### src/rtl/gpc_4t_c2f_req_arb.sv
// gpc_4t_c2f_req_arb
//   Arbitrates the four gpc_4t hardware threads onto the single core-to-fabric
//   (C2F) request port. Each thread has a one-entry request buffer. Pending
//   requests are granted round-robin onto registered C2F outputs, which hold
//   while the fabric stalls. The arbiter tracks one outstanding read per
//   thread and routes C2F responses back to the issuing thread by ThreadID.
//
// Ports
//   QClk, RstQnnnL                 clock, synchronous active-low reset
//   ThreadReq{Valid,Opcode,Address,Data}  per-thread request inputs
//   ThreadReqReady                 per-thread ready (thread is IDLE)
//   C2F_Req*Q500H                  registered request to the fabric
//   C2F_RspStall                   fabric back-pressure; request outputs hold
//   C2F_Rsp*Q502H                  response from the fabric
//   ThreadRspValid/ThreadRspData   registered one-hot response to the threads
//   ErrUnexpRsp, ErrIllegalOp      one-cycle error pulses
module gpc_4t_c2f_req_arb #(
  parameter int NUM_THREADS = 4,
  parameter int ADDR_W      = 32,
  parameter int DATA_W      = 32
) (
  input  logic                                QClk,
  input  logic                                RstQnnnL,
  input  logic [NUM_THREADS-1:0]              ThreadReqValid,
  input  logic [NUM_THREADS-1:0][1:0]         ThreadReqOpcode,
  input  logic [NUM_THREADS-1:0][ADDR_W-1:0]  ThreadReqAddress,
  input  logic [NUM_THREADS-1:0][DATA_W-1:0]  ThreadReqData,
  output logic [NUM_THREADS-1:0]              ThreadReqReady,
  output logic                                C2F_ReqValidQ500H,
  output logic [1:0]                          C2F_ReqOpcodeQ500H,
  output logic [1:0]                          C2F_ReqThreadIDQ500H,
  output logic [ADDR_W-1:0]                   C2F_ReqAddressQ500H,
  output logic [DATA_W-1:0]                   C2F_ReqDataQ500H,
  input  logic                                C2F_RspStall,
  input  logic                                C2F_RspValidQ502H,
  input  logic [1:0]                          C2F_RspThreadIDQ502H,
  input  logic [DATA_W-1:0]                   C2F_RspDataQ502H,
  output logic [NUM_THREADS-1:0]              ThreadRspValid,
  output logic [DATA_W-1:0]                   ThreadRspData,
  output logic                                ErrUnexpRsp,
  output logic                                ErrIllegalOp
);

  localparam int TID_W = 2;

  typedef enum logic [1:0] {
    IDLE     = 2'd0,
    PEND     = 2'd1,
    WAIT_RSP = 2'd2
  } thr_st_e;

  thr_st_e           st_p0   [NUM_THREADS];
  logic [1:0]        op_p0   [NUM_THREADS];
  logic [ADDR_W-1:0] addr_p0 [NUM_THREADS];
  logic [DATA_W-1:0] data_p0 [NUM_THREADS];
  logic [TID_W-1:0]  rr_ptr;

  logic              slot_free;
  logic              gnt_vld;
  logic [TID_W-1:0]  gnt_id;
  logic              rsp_hit;

  // Opcodes 2'b10 and 2'b11 are illegal: forwarded as-is but never tracked.
  function automatic logic is_read(input logic [1:0] op);
    return (op == 2'b00);
  endfunction

  function automatic logic is_illegal(input logic [1:0] op);
    return op[1];
  endfunction

  always_comb begin
    for (int t = 0; t < NUM_THREADS; t++) begin
      ThreadReqReady[t] = (st_p0[t] == IDLE);
    end
  end

  assign slot_free = !C2F_ReqValidQ500H || !C2F_RspStall;

  // Round-robin search starts one past the last granted thread.
  always_comb begin
    int idx;
    idx     = 0;
    gnt_vld = 1'b0;
    gnt_id  = '0;
    for (int i = 1; i <= NUM_THREADS; i++) begin
      idx = (int'(rr_ptr) + i) % NUM_THREADS;
      if (!gnt_vld && slot_free && (st_p0[idx] == PEND)) begin
        gnt_vld = 1'b1;
        gnt_id  = TID_W'(idx);
      end
    end
  end

  assign rsp_hit = C2F_RspValidQ502H && (st_p0[C2F_RspThreadIDQ502H] == WAIT_RSP);

  // Stage p0: per-thread state and request buffers
  always_ff @(posedge QClk) begin
    for (int t = 0; t < NUM_THREADS; t++) begin
      if (!RstQnnnL) begin
        st_p0[t] <= IDLE;
      end else begin
        case (st_p0[t])
          IDLE: begin
            if (ThreadReqValid[t]) st_p0[t] <= PEND;
          end
          PEND: begin
            if (gnt_vld && (gnt_id == TID_W'(t))) begin
              st_p0[t] <= is_read(op_p0[t]) ? WAIT_RSP : IDLE;
            end
          end
          WAIT_RSP: begin
            if (C2F_RspValidQ502H && (C2F_RspThreadIDQ502H == TID_W'(t))) st_p0[t] <= IDLE;
          end
          default: st_p0[t] <= IDLE;
        endcase
      end
    end
  end

  always_ff @(posedge QClk) begin
    for (int t = 0; t < NUM_THREADS; t++) begin
      if ((st_p0[t] == IDLE) && ThreadReqValid[t]) begin
        op_p0[t]   <= ThreadReqOpcode[t];
        addr_p0[t] <= ThreadReqAddress[t];
        data_p0[t] <= ThreadReqData[t];
      end
    end
  end

  // Stage p1: registered C2F request outputs
  always_ff @(posedge QClk) begin
    if (!RstQnnnL) begin
      rr_ptr               <= TID_W'(NUM_THREADS - 1);
      C2F_ReqValidQ500H    <= 1'b0;
      C2F_ReqOpcodeQ500H   <= '0;
      C2F_ReqThreadIDQ500H <= '0;
      C2F_ReqAddressQ500H  <= '0;
      C2F_ReqDataQ500H     <= '0;
      ErrIllegalOp         <= 1'b0;
    end else begin
      ErrIllegalOp <= 1'b0;
      if (gnt_vld) begin
        rr_ptr               <= gnt_id;
        C2F_ReqValidQ500H    <= 1'b1;
        C2F_ReqOpcodeQ500H   <= op_p0[gnt_id];
        C2F_ReqThreadIDQ500H <= gnt_id;
        C2F_ReqAddressQ500H  <= addr_p0[gnt_id];
        C2F_ReqDataQ500H     <= data_p0[gnt_id];
        ErrIllegalOp         <= is_illegal(op_p0[gnt_id]);
      end else if (slot_free) begin
        C2F_ReqValidQ500H <= 1'b0;
      end
    end
  end

  // Stage p1: registered response routing
  always_ff @(posedge QClk) begin
    if (!RstQnnnL) begin
      ThreadRspValid <= '0;
      ThreadRspData  <= '0;
      ErrUnexpRsp    <= 1'b0;
    end else begin
      ThreadRspValid <= '0;
      ErrUnexpRsp    <= C2F_RspValidQ502H && !rsp_hit;
      if (rsp_hit) begin
        ThreadRspValid[C2F_RspThreadIDQ502H] <= 1'b1;
        ThreadRspData                        <= C2F_RspDataQ502H;
      end
    end
  end

endmodule

### config.mk
export PLATFORM = asap7
export DESIGN_NAME = gpc_4t_c2f_req_arb
export DESIGN_NICKNAME = d
export VERILOG_FILES = /design/src/rtl/gpc_4t_c2f_req_arb.sv
export SDC_FILE = /design/constraint.sdc
export NUM_CORES = 1
export LEC_CHECK = 0
export BUFFER_PORTS_ARGS = -buffer_cell BUFx2_ASAP7_75t_R
export CORE_MARGIN = 2
export CORE_UTILIZATION = 40
export CORNER = BC
export CTS_CLUSTER_SIZE = 10
export DETAILED_ROUTE_END_ITERATION = 10
export GPL_TIMING_DRIVEN = 0
export PLACE_DENSITY = 0.61
export SKIP_CTS_REPAIR_TIMING = 1
export SYNTH_ARGS = -nofsm -noshare
export SYNTH_HDL_FRONTEND = slang
export SYNTH_SLANG_ARGS = --single-unit
### constraint.sdc
# times in ps, capacitances in fF
create_clock -name QClk -period 310 [get_ports QClk]
set_input_delay 0 -clock QClk [delete_from_list [all_inputs] [get_ports QClk]]
set_output_delay 0 -clock QClk [all_outputs]
set_load 2 [all_outputs]
# Word-level counts from Yosys, hierarchy flattened
# Memories as Yosys holds them, arrays and structs flattened. A register that Yosys moved wholly into a read port is not among the register bits.
# Cells that the tools add are included.
dict set report word_totals {
  mem_count 4
  elab_cells 202
  mem_bits_rw 272
  regBits 45
}
# name depth word_bits read_ports rd_clocked_by_memory_dff wr line
set memory_table {}
lappend memory_table {addr_p0 4 32 1 1 4 54} ;# logic [ADDR_W-1:0] addr_p0 [NUM_THREADS];
lappend memory_table {data_p0 4 32 1 1 4 55} ;# logic [DATA_W-1:0] data_p0 [NUM_THREADS];
lappend memory_table {op_p0 4 2 5 0 4 53} ;# logic [1:0] op_p0 [NUM_THREADS];
lappend memory_table {st_p0 4 2 9 0 4 52} ;# thr_st_e st_p0 [NUM_THREADS];
dict set report classes {
  bitwise_logic 16
  add_sub_neg 4
  n_eq_ne 19
  order_cmp 2
  mux 101
  n_reduce_logical 48
}
# operator count
set op_table {}
lappend op_table {{1-bit 2-to-1 mux} 76}
lappend op_table {{2-bit 2-to-1 mux} 24}
lappend op_table {{1-bit logical AND} 22}
lappend op_table {{2-bit by 1-bit == test with 1-bit output (second input constant)} 10}
lappend op_table {{2-bit zero test} 10}
lappend op_table {{2-bit == test (second input constant)} 9}
lappend op_table {{1-bit OR} 16}
lappend op_table {{3-bit OR reduction} 4}
lappend op_table {{1-bit zero test} 8}
lappend op_table {{2-bit by 1-bit adder with 2-bit output (second input constant)} 2}
lappend op_table {{2-bit adder (second input constant)} 2}
lappend op_table {{2-bit AND reduction} 2}
lappend op_table {{2-bit by 3-bit less-than comparator with 1-bit output (second input constant)} 1}
lappend op_table {{1-bit demux with 2-bit select} 1}
lappend op_table {{2-bit by 1-bit >= comparator with 1-bit output (second input constant)} 1}
lappend op_table {{2-bit nonzero test} 1}
lappend op_table {{1-bit logical OR} 1}

# Longest topological paths before layout
# Gate-level depths: netlist (run 1).
# An unclocked memory read counts as a cell.
dict set report logic_depth {
  depth_word 26
  mapped_depth 12
  mapped_depth_nobuf 9
}

# Least setup slack after synthesis (run 1)
# OpenSTA, ideal clock, no wires.
dict set report synth_path {
  kind {register to register}
  from {reg rr_ptr[0]}
  to {reg C2F_ReqAddressQ500H[0] (read register of addr_p0)}
  setup_ps 15.2
  path_buffers 3
  period_less_slack_ps 289.1
  t_arrival_ps 273.9
  stages_incl_launch_ff 13
  slack_ps 20.9
  path_cell_list {DFFHQNx1 BUFx6f NAND2x2 OA21x2 AO221x1 AOI21x1 OR5x1 AND2x2 BUFx3 BUFx3 NAND2x1 AO32x1 AO222x2}
}
dict set report synth_between {
  elab_chain_len 17
  elab_cells_between_ends 27
  classes_between {add/sub: 4; eq/ne: 4; mux: 8; reduce/logical: 10; memory: 1}
}
# item line
set synth_rtl {}
lappend synth_rtl {{start, declared} 56} ;# logic [TID_W-1:0] rr_ptr;
lappend synth_rtl {{start signal, assigned} 134} ;# rr_ptr <= TID_W'(NUM_THREADS - 1);
lappend synth_rtl {{start signal, assigned} 144} ;# rr_ptr <= gnt_id;
lappend synth_rtl {{2-bit by 1-bit adder with 2-bit output} 87} ;# idx = (int'(rr_ptr) + i) % NUM_THREADS;
lappend synth_rtl {{memory read 4 x 2 bit} n/a}
lappend synth_rtl {{2-bit by 1-bit == test with 1-bit output} 88} ;# if (!gnt_vld && slot_free && (st_p0[idx] == PEND)) begin
lappend synth_rtl {{1-bit logical AND} 88}
lappend synth_rtl {{1-bit 2-to-1 mux} 88}
lappend synth_rtl {{1-bit zero test} 88}
lappend synth_rtl {{1-bit logical AND (2 in a row)} 88}
lappend synth_rtl {{1-bit 2-to-1 mux} 88}
lappend synth_rtl {{1-bit zero test} 88}
lappend synth_rtl {{1-bit logical AND (2 in a row)} 88}
lappend synth_rtl {{1-bit 2-to-1 mux} 88}
lappend synth_rtl {{1-bit zero test} 88}
lappend synth_rtl {{1-bit logical AND (2 in a row)} 88}
lappend synth_rtl {{2-bit 2-to-1 mux or 1-bit 2-to-1 mux (tied branches)} 88}
lappend synth_rtl {{end, declared} 32} ;# output logic [ADDR_W-1:0] C2F_ReqAddressQ500H,
# Parallel ways exist; a longest one is shown, timed or not.
# A chain may end at the register's enable or synchronous reset.

# Worst setup path after layout (run 1)
dict set report layout_path {
  from {reg rr_ptr[0]}
  to {reg C2F_ReqDataQ500H[11] (read register of data_p0)}
}
dict set report layout_between {
  elab_chain_len 17
  elab_cells_between_ends 27
  classes_between {add/sub: 4; eq/ne: 4; mux: 8; reduce/logical: 10; memory: 1}
}
# item line
set layout_rtl {}
lappend layout_rtl {{2-bit by 1-bit adder with 2-bit output} 87}
lappend layout_rtl {{memory read 4 x 2 bit} n/a}
lappend layout_rtl {{2-bit by 1-bit == test with 1-bit output} 88}
lappend layout_rtl {{1-bit logical AND} 88}
lappend layout_rtl {{1-bit 2-to-1 mux} 88}
lappend layout_rtl {{1-bit zero test} 88}
lappend layout_rtl {{1-bit logical AND (2 in a row)} 88}
lappend layout_rtl {{1-bit 2-to-1 mux} 88}
lappend layout_rtl {{1-bit zero test} 88}
lappend layout_rtl {{1-bit logical AND (2 in a row)} 88}
lappend layout_rtl {{1-bit 2-to-1 mux} 88}
lappend layout_rtl {{1-bit zero test} 88}
lappend layout_rtl {{1-bit logical AND (2 in a row)} 88}
lappend layout_rtl {{2-bit 2-to-1 mux or 1-bit 2-to-1 mux (tied branches)} 88}
lappend layout_rtl {{end, declared} 33} ;# output logic [DATA_W-1:0] C2F_ReqDataQ500H,
# Parallel ways exist; a longest one is shown, timed or not.

==> metrics.cfg, run 1 <==
[hold_path]
hold_depth = 2
hold_start = ThreadReqAddress[41]
hp-class = input port to register

[setup_path]
critical_path_class = register to register
crit_start = rr_ptr[0]$_SDFFE_PN1P_
rr_worst_depth = 12
start_kind = register
cp_slowest_cell = DFFHQNx1
ff2ff_setup_slack_ps = -12
path_delay_family = compound AO/OA/AOI/OAI gates
path_buf_inv = 4
crit_chain = BUFx6f, BUFx6f, OA211x2, AOI21x1, AOI22x1, OR5x1, BUFx3, AND2x4, AND2x4, BUFx6f, AO32x1, AO222x2
path_max_fanout = 10
crit_top_cell = BUFx6f
max_stage_delay_ps = 47
endpoint_kind = register
cp-endpoint = C2F_ReqDataQ500H[11]$_SDFFE_PN0P_
critPathArrivalTime_ps = 387
required_ps = 375
cp.depth = 12
rr_startpoint = rr_ptr[0]$_SDFFE_PN1P_
r2r_end = C2F_ReqDataQ500H[11]$_SDFFE_PN0P_

[floorplanning]
rows = 89
start_util_pct = 40.4
die_y_um = 28.2
coreArea_um2 = 580
die_x_um = 28.2
die-area_um2 = 796
io_pins = 417

[timing]
post-route-period-util_pct = 104
hold_ws_ps = -61.0
hold_viol = 317
fin_skew_ps = 7.48
setup_ws_ps = -12.0
slew_headroom_pct = 72.2
tightest_slew_ps = 88.8
finalSetupViolations = 61
maxSlewViolCount = 0
rsz0062_at_grt = yes
fmax_mhz = 3110
finalCriticalPeriod_ps = 322

[routing]
wl_m2_um = 3030
drcViolationCount = 0
dr.pass1.iters = 4
routedWlPerCell_um = 2.86
ant_nets = 0
route.m4.wl_um = 1090
viasPerCell = 7.03
via_count = 20700
finalWirelength_um = 8390
drt_first_iter_violations = 464
m3WireLength_um = 3870

[finish]
nets = 3064
diodes = 0
n_fill_cell = 3054
layout-drive-gt1-share_pct = 46.9
area_growth_pct = 39.1

[synth]
yosys.area.top_type = DFFHQNx1
synth_cell_types = 39
seq_area_frac_synth_pct = 47.6
synth.top_cell.area_share_pct = 47.6
synth_area_per_cell_um2 = 0.132
ys_seq_elements = 383
synth_area_leaders = DFFHQNx1, AO21x1, NOR2x1
syn_inst = 1778
syn_area_um2 = 234
ys_warn_count = 1
synth_nets = 2084

[status]
violations = negative hold slack, negative setup slack
status = finished with violations

[global_route]
grt_pass1_vias = 16600
grt_pass1_wl_um = 10900
grtUsageTotal_pct = 11.4
grt_max_degree = 13
grt_overflow = 0

[flow_run]
drv_cap = 0

[clock_tree]
cts_sinks = 383
cts_htree_levels = 2
cts-root-buf = BUFx8
clk_latency_ps = 75
path_clk_slew_ps = 9
clockBufferDepth = 3
cts_tree = done
numCtsBuffers = 44

[place]
place.gp.congestion = 0.580
dp_worst_setup_slack_ps = -26.1
numPortBuffers = 416
place_hpwl_um = 6080

[power_and_ir_drop]
ir_drop_mv = 12.5
fin_total_pwr_uw = 13300
leakage_uw = 0.197
p_per_area_nw_per_um2 = 40700

-- cell families after synthesis --
kind of cell	count (synthesis)	synth area share, %
flip-flops	383	47.6
buffers and inverters	383	9.37
AO/OA/AOI/OAI	541	25.1
XOR/XNOR	1	0.0684
AND/OR/NAND/NOR	470	17.8
-- cell usage in the layout, fill, tap and decap left out, drive strengths merged --
master / instances
OR5: 1
AO32: 44
OR4: 2
NOR2: 272
NAND2: 104
OAI22: 7
AO222: 43
OR3: 9
AO21: 304
AOI221: 1
AND3: 47
NOR3: 1
AOI211: 18
AOI21: 5
AO221: 17
AND4: 8
OA211: 42
DFFHQN: 383
AO33: 2
BUF: 1111
AND5: 5
AOI22: 1
AND2: 19
OA21: 49
OA31: 7
AO211: 1
NAND3: 1
INV: 251
OR2: 2
XOR2: 1
CKINVDC: 2
-- metal layers --
metal	vias to the layer above	global-route usage (%)	share of wire, %
M2	11100	24.2	36
M4	312	6.33	13
M3	1383	21.6	46
M5	0	4.06	4.8
M7	-	0	0
M1	7884	-	-
M6	0	0	0
-- state kept, by name, indices dropped and copies added (netlist names), named ones only --
signal and count:
addr_p0 128, data_p0 128, C2F_ReqAddressQ500H 32, C2F_ReqDataQ500H 32, ThreadRspData 32, op_p0 8
st_p0 8, ThreadRspValid 4, C2F_ReqOpcodeQ500H 2, C2F_ReqThreadIDQ500H 2, rr_ptr 2, C2F_ReqValidQ500H 1
ErrIllegalOp 1, ErrUnexpRsp 1
-- power by group --
| part | switching (uW) | internal, uW |
|---|---|---|
| Sequential | 581 | 3400 |
| Clock | 810 | 1250 |
| Combinational | 3620 | 3600 |
-- worst min-delay path by stage --
stage                                to  slack, ps
3_3_place_gp    addr_p0[2][3]$_DFFE_PP_         15
5_1_grt        addr_p0[1][30]$_DFFE_PP_        -64
4_1_cts        data_p0[3][29]$_DFFE_PP_        -67
2_1_floorplan  addr_p0[2][21]$_DFFE_PP_          4
6_report        addr_p0[1][9]$_DFFE_PP_        -61
3_5_place_dp   data_p0[3][26]$_DFFE_PP_         16
-- worst reg2reg max path, stage by stage (launching register included) --
cell	delay [ps]
DFFHQNx1	47
BUFx6f	22
BUFx6f	15
OA211x2	26
AOI21x1	16
AOI22x1	11
OR5x1	40
BUFx3	18
AND2x4	18
AND2x4	23
BUFx6f	18
AO32x1	34
AO222x2	28
-- cells in the mapped netlist --
cell      number
XOR2x2         1
AO222x2       43
AND3x4         1
AND3x1        46
OA21x2        49
DFFHQNx1     383
AOI221x1       1
OA31x2         7
NOR3x1         1
AO211x2        1
NOR2x2         1
AND2x2        19
AO33x2         2
OR4x1          2
OR5x1          1
BUFx3          3
INVx2          2
BUFx12f        1
OA211x2       42
AOI21x1        5
NAND3x1        1
AOI22x1        1
INVx1        247
AO32x1        43
BUFx4f         2
BUFx2        115
BUFx6f        13
AND5x1         5
OR3x1          9
NOR2x1       270
OR2x2          2
AND4x1         8
AOI211x1      18
NAND2x2        1
OAI22x1        7
AO21x1       304
AO221x1       17
AO32x2         1
NAND2x1      103
-- area by class of cell --
cell class | instances | area (um^2) | area share (%)
repair buffers | 933 | 69.7 | 21.4
flip-flops and latches | 383 | 112 | 34.3
plain buffers | 134 | 12.7 | 3.90
multi-input cells | 1013 | 101 | 31.1
well taps | 178 | 5.19 | 1.59
clock buffers | 44 | 13.4 | 4.11
clock inverters | 4 | 1.08 | 0.331
inverters | 249 | 10.9 | 3.36
-- stage by stage --
| step | TNS (ps) | util, % | cell area, um^2 | std cells | hold slack, ps |
|---|---|---|---|---|---|
| 6_report | -420 | 56.2 | 326 | 2938 | -61.0 |
| 3_3_place_gp | -1001 | 46.5 | 270 | 2372 | 15.5 |
| 3_5_place_dp | -1059 | 46.5 | 270 | 2372 | 15.5 |
| 5_1_grt | -749 | 56.2 | 326 | 2938 | -64.3 |
| 2_1_floorplan | 0 | - | 234 | 1778 | 3.58 |
| 4_1_cts | -1086 | 49.0 | 284 | 2420 | -66.6 |
Note: power is estimated with default switching activity, not from simulation.
==> run 2, diff against run 1 <==
--- a/config.mk
+++ b/config.mk
@@ -6,6 +6,7 @@
 export NUM_CORES = 1
 export LEC_CHECK = 0
 export BUFFER_PORTS_ARGS = -buffer_cell BUFx2_ASAP7_75t_R
+export CORE_ASPECT_RATIO = 1.5
 export CORE_MARGIN = 2
 export CORE_UTILIZATION = 40
 export CORNER = BC
==> run 2 against run 1 <==
The flow still finishes with violations (negative hold slack, negative setup slack). Combinational power is 5.7% lower. Cell area is 0.51% lower. Cell count is 1.2% higher. Sequential share of layout area is 0.19 points higher.
==> metrics.cfg, run 2 (synthesized netlist as in run 1, its figures left out) <==
[finish]
multi_input_area_um2 = 101  ; -0.19%
regArea_um2 = 112  ; about the same
area_growth_pct = 38.3
n_fill_cell = 3133  ; +2.6%
layout-drive-gt1-share_pct = 46.9  ; about the same
most-common-layout-cells = BUFx2, DFFHQNx1, AO21x1
mostFrequentLayoutCell = BUFx2
diodes = 0  ; unchanged
top_regs = addr_p0 x128, data_p0 x128
nets = 3059  ; -0.16%
final_core_util_pct = 55.9  ; -0.29 points

[floorplanning]
die_y_um = 33.6  ; +19%
io_pins = 417  ; unchanged
rows = 109  ; +22%
die_x_um = 23.8  ; -16%
start_util_pct = 40.4  ; about the same
die-area_um2 = 800  ; +0.50%
coreArea_um2 = 580  ; about the same

[power_and_ir_drop]
seqPwrFrac_pct = 31.1  ; +1.1 points
leakage_uw = 0.194  ; -1.4%
p_int_uw = 7910  ; -4.1%
power_frac_comb_pct = 53.2  ; -1.3 points
power.clock.fraction_pct = 15.8  ; +0.3 points
p_per_area_nw_per_um2 = 39500  ; -2.8%
p_sw_share_pct = 38.3  ; +0.45 points
net-switching-power_uw = 4900  ; -2.2%
ir_drop_mv = 10.9  ; -13%

[global_route]
grt_overflow = 0  ; unchanged
grt_max_degree = 12  ; -1
grtUsageTotal_pct = 11.5  ; +0.047 points
grt_pass1_wl_um = 11000  ; +1.1%
grtUsagem3_pct = 22.5  ; +0.95 points
m4_usage_pct = 5.58  ; -0.75 points
grt_pass1_vias = 16800  ; +1.2%
m2_usage_pct = 23.1  ; -1.1 points
grt-busiest-layer = M2

[clock_tree]
cts_sinks = 383  ; unchanged
clk_latency_ps = 74  ; about the same
path_clk_slew_ps = 9  ; about the same
numCtsBuffers = 44  ; unchanged
cts_tree = done
cts-root-buf = BUFx8
clockBufferDepth = 3  ; unchanged
cts_htree_levels = 2  ; unchanged

[timing]
tightest_slew_ps = 92.1  ; +3.28 ps
finalSetupViolations = 38  ; -38%
slew_headroom_pct = 71.2  ; -1.0 points
hold_ws_ps = -58.7  ; +2.33 ps
fin_skew_ps = 7.76  ; +0.274 ps
maxSlewViolCount = 0  ; unchanged
finalSetupTns_ps = -80.5  ; +340 ps
fmax_mhz = 3170  ; +2.2%
finalCriticalPeriod_ps = 315  ; -6.91 ps
post-route-period-util_pct = 102  ; -2.2 points
setup_ws_ps = -5.05  ; +6.91 ps
rsz0062_at_grt = yes
hold_viol = 318  ; +0.32%

[routing]
routedWlPerCell_um = 2.81  ; -1.5%
dr.pass1.iters = 4  ; unchanged
drcViolationCount = 0  ; unchanged
viasPerCell = 6.91  ; -1.8%
ant_nets = 0  ; unchanged
via_count = 20500  ; -0.66%
drt_first_iter_violations = 365  ; -21%
finalWirelength_um = 8360  ; -0.37%

[flow_run]
drv_cap = 0  ; unchanged

[place]
numPortBuffers = 416  ; unchanged
place.gp.congestion = 0.593  ; +2.3%
place_hpwl_um = 6210  ; +2.1%

[setup_path]
critPathArrivalTime_ps = 379  ; -8 ps
crit_chain = BUFx6f, NAND2x2, OA21x2, AO221x1, AOI21x1, OR5x1, NAND2x1, BUFx6f, BUFx6f, NAND2x1, AO32x1, AO222x2
cp_slowest_cell = DFFHQNx2
rr_startpoint = rr_ptr[0]$_SDFFE_PN1P_
r2r_end = C2F_ReqAddressQ500H[17]$_SDFFE_PN0P_
endpoint_kind = register
path_max_fanout = 10  ; unchanged
max_stage_delay_ps = 52  ; +5 ps
cp-endpoint = C2F_ReqAddressQ500H[17]$_SDFFE_PN0P_
required_ps = 374  ; -2 ps
critical_path_class = register to register
rr_worst_depth = 12  ; unchanged
crit_top_cell = BUFx6f
ff2ff_setup_slack_ps = -5  ; +7 ps
start_kind = register
crit_start = rr_ptr[0]$_SDFFE_PN1P_

[hold_path]
hold_depth = 2  ; unchanged
hp-class = input port to register

[status]
violations = negative hold slack, negative setup slack
status = finished with violations

==> run 2: area by class of cell <==
type | instances | area share (%)
Multi-Input combinational cell | 1012 | 31.2
Inverter | 249 | 3.39
Buffer | 134 | 3.71
Clock buffer | 44 | 4.13
Sequential cell | 383 | 34.5
Tap cell | 218 | 1.96
Timing Repair Buffer | 929 | 21.0
Clock inverter | 3 | 0.198
==> run 2: worst min path at each step <==
stage                           from                        to  slack [ps]
6_report       ThreadReqAddress[127]  addr_p0[3][31]$_DFFE_PP_         -59
5_1_grt          ThreadReqAddress[2]   addr_p0[0][2]$_DFFE_PP_         -62
4_1_cts            ThreadReqData[74]  data_p0[2][10]$_DFFE_PP_         -66
3_5_place_dp       ThreadReqData[58]  data_p0[1][26]$_DFFE_PP_          16
3_3_place_gp       ThreadReqData[58]  data_p0[1][26]$_DFFE_PP_          15
2_1_floorplan   ThreadReqAddress[85]  addr_p0[2][21]$_DFFE_PP_           4
==> run 2: power groups by stage <==
| stage | Sequential (uW) | Clock [uW] | Combinational (uW) |
|---|---|---|---|
| after floorplan | 3960 | 0 | 4740 |
| after global routing | 4020 | 2090 | 7050 |
| final | 3980 | 2020 | 6810 |
| after global placement | 4020 | 0 | 5910 |
| after CTS | 3980 | 2030 | 5970 |
| after detailed placement | 4020 | 0 | 5950 |
==> run 2: routing by layer <==
metal,vias up,routed length (um)
M2,10900,2870
M4,304,1000
M3,1392,3980
M6,2,0
M5,8,501
M7,-,0
M1,7872,-
==> run 2: worst max-delay path: cells and delay by family (launching register included) <==
kind,cells,cell delay [ps]
simple gates,4,70
flops,1,52
buf+inv,3,64
compound gates,5,109
==> run 2: per-stage QoR <==
| step | instances | power [uW] | area (um^2) | worst slack [ps] | hold WS (ps) |
|---|---|---|---|---|---|
| 6_report | 2972 | 12800 | 324 | -5.05 | -58.7 |
| 2_1_floorplan | 1778 | 8700 | 234 | 20.9 | 3.58 |
| 3_5_place_dp | 2412 | 9970 | 271 | -31.3 | 15.5 |
| 5_1_grt | 2972 | 13200 | 324 | -11.1 | -62.4 |
| 3_3_place_gp | 2412 | 9930 | 271 | -27.4 | 15.5 |
| 4_1_cts | 2459 | 12000 | 285 | -34.1 | -65.7 |
==> run 3, diff against run 2 <==
==> constraint.sdc (replaced) <==
# times in ps, capacitances in fF
create_clock -name QClk -period 302 [get_ports QClk]
set_input_delay 0 -clock QClk [delete_from_list [all_inputs] [get_ports QClk]]
set_output_delay 0 -clock QClk [all_outputs]
set_load 2 [all_outputs]
==> run 3 against run 2 <==
The flow still finishes with violations (negative hold slack, negative setup slack). Global-route usage stayed put. Combinational power is 3.1% higher. Clock skew is 0.39 ps higher. Clock power is 3% higher. Flip-flop and latch count stayed put. Via count hardly changed. Sequential share of layout area hardly changed. Critical path type unchanged. Count of clock-buffer cells in the layout stayed put.
==> metrics.cfg, run 3 (synthesized netlist as in run 1, its figures left out) <==
[status]
status = finished with violations
violations = negative hold slack, negative setup slack

[hold_path]
hp-class = input port to register
min_to = addr_p0[3][31]$_DFFE_PP_
hold_start = ThreadReqAddress[127]
hold_depth = 2  ; unchanged

[routing]
drcViolationCount = 0  ; unchanged
drt_first_iter_violations = 397  ; +8.8%
dr.pass1.iters = 4  ; unchanged
finalWirelength_um = 8360  ; about the same
ant_nets = 0  ; unchanged
viasPerCell = 6.90  ; about the same
via_count = 20500  ; +0.015%
routedWlPerCell_um = 2.81  ; about the same

[finish]
layout-drive-gt1-share_pct = 47.0  ; +0.058 points
final_core_util_pct = 56.0  ; about the same
most-common-layout-cells = BUFx2, DFFHQNx1, AO21x1
area_growth_pct = 38.5  ; about the same
mostFrequentLayoutCell = BUFx2
diodes = 0  ; unchanged
n_fill_cell = 3135  ; +0.064%
top_regs = addr_p0 x128, data_p0 x128
nets = 3062  ; +0.098%

[timing]
setup_ws_ps = -15.0  ; -9.97 ps
finalCriticalPeriod_ps = 317  ; +1.97 ps
fmax_mhz = 3150  ; -0.62%
fin_skew_ps = 8.14  ; +0.386 ps
post-route-period-util_pct = 105  ; +3.3 points
tightest_slew_ps = 93.0  ; +0.924 ps
slew_headroom_pct = 70.9  ; -0.29 points
hold_ws_ps = -59.4  ; -0.664 ps
hold_viol = 318  ; unchanged
rsz0062_at_grt = yes
finalSetupViolations = 58  ; +53%
maxSlewViolCount = 0  ; unchanged

[power_and_ir_drop]
p_per_area_nw_per_um2 = 40600  ; +2.8%
fin_total_pwr_uw = 13200  ; +2.9%
leakage_uw = 0.194  ; about the same
ir_drop_mv = 11.2  ; +3.1%

[clock_tree]
path_clk_slew_ps = 10  ; about the same
clockBufferDepth = 3  ; unchanged
cts_sinks = 383  ; unchanged
numCtsBuffers = 44  ; unchanged
clk_latency_ps = 74  ; about the same
cts_htree_levels = 2  ; unchanged
cts-root-buf = BUFx8
cts_tree = done

[setup_path]
critPathArrivalTime_ps = 382  ; +3 ps
rr_worst_depth = 11  ; -1
required_ps = 367  ; -7 ps
critical_path_class = register to register
rr_startpoint = rr_ptr[0]$_SDFFE_PN1P_
path_max_fanout = 10  ; unchanged
r2r_end = C2F_ReqDataQ500H[10]$_SDFFE_PN0P_
ff2ff_setup_slack_ps = -15  ; -10 ps
start_kind = register
endpoint_kind = register

[global_route]
grtUsagem3_pct = 22.5  ; unchanged
grt-busiest-layer = M2
grt_overflow = 0  ; unchanged
grt_pass1_vias = 16800  ; unchanged
grtUsageTotal_pct = 11.5  ; unchanged
m4_usage_pct = 5.58  ; unchanged
m2_usage_pct = 23.1  ; unchanged
grt_max_degree = 12  ; unchanged
grt_pass1_wl_um = 11000  ; unchanged

[flow_run]
drv_cap = 0  ; unchanged

[floorplanning]
io_pins = 417  ; unchanged
coreArea_um2 = 580  ; unchanged
die_x_um = 23.8  ; unchanged
rows = 109  ; unchanged
die-area_um2 = 800  ; unchanged
die_y_um = 33.6  ; unchanged
start_util_pct = 40.4  ; unchanged

[place]
dp_worst_setup_slack_ps = -39.3  ; -8.00 ps
place_hpwl_um = 6210  ; unchanged
place.gp.congestion = 0.593  ; unchanged
numPortBuffers = 416  ; unchanged

## run 3: changes by cell type in the layout (fill, tap and decap cells not counted)
cell,delta
BUFx3,+3
BUFx6f,-2
AND2x2,+1
AND2x4,-1
BUFx12f,+1
BUFx4f,+1
## run 3: worst max-delay path: stages, from the launching register on
cell,delay [ps]
DFFHQNx2,52
BUFx6f,20
NAND2x2,7
OA21x2,17
AO221x1,23
AOI21x1,16
OR5x1,36
AND2x2,25
AND2x4,22
BUFx3,21
AO32x1,30
AO222x2,28
## run 3: layout make-up
cell class | instances | area, um^2 | area share (%)
Buffer | 134 | 12.1 | 3.72
Clock buffer | 44 | 13.4 | 4.12
Clock inverter | 3 | 0.642 | 0.198
Inverter | 249 | 11.0 | 3.38
Multi-Input combinational cell | 1012 | 101 | 31.1
Sequential cell | 383 | 112 | 34.4
Tap cell | 218 | 6.36 | 1.96
Timing Repair Buffer | 932 | 68.4 | 21.1
## run 3: layer usage
metal	up-vias	wire, um	share of wire [%]
M1	7878	-	-
M2	11000	2880	34
M3	1370	4010	48
M4	299	1000	12
M5	4	475	5.7
M6	0	0	0
M7	-	0	0
## run 3: worst max-delay path by stage
stage                              startpoint                                  end  slack, ps
floorplan              rr_ptr[0]$_SDFFE_PN1P_  C2F_ReqAddressQ500H[0]$_SDFFE_PN0P_         13
global placement    st_p0[1][1]$_SDFFCE_PP0P_    C2F_ReqDataQ500H[16]$_SDFFE_PN0P_        -35
detailed placement  st_p0[0][0]$_SDFFCE_PP0P_    C2F_ReqDataQ500H[21]$_SDFFE_PN0P_        -39
CTS                 st_p0[0][0]$_SDFFCE_PP0P_    C2F_ReqDataQ500H[16]$_SDFFE_PN0P_        -42
global route           rr_ptr[0]$_SDFFE_PN1P_    C2F_ReqDataQ500H[16]$_SDFFE_PN0P_        -19
finish                 rr_ptr[0]$_SDFFE_PN1P_    C2F_ReqDataQ500H[10]$_SDFFE_PN0P_        -15
## run 3: through the flow
| stage | area, um^2 | setup TNS, ps | instances | hold slack, ps |
|---|---|---|---|---|
| 6_report | 325 | -521 | 2975 | -59.4 |
| 5_1_grt | 325 | -918 | 2975 | -62.4 |
| 4_1_cts | 285 | -1927 | 2459 | -65.7 |
| 3_5_place_dp | 271 | -1708 | 2412 | 15.5 |
| 3_3_place_gp | 271 | -1473 | 2412 | 15.5 |
| 2_1_floorplan | 234 | 0 | 1778 | 3.58 |
## run 3: where the power goes
| group | internal, uW | leakage, uW | switching, uW |
|---|---|---|---|
| Clock | 1270 | 0.0139 | 809 |
| Sequential | 3490 | 0.0604 | 595 |
| Combinational | 3390 | 0.120 | 3640 |
| Total | 8150 | 0.194 | 5040 |
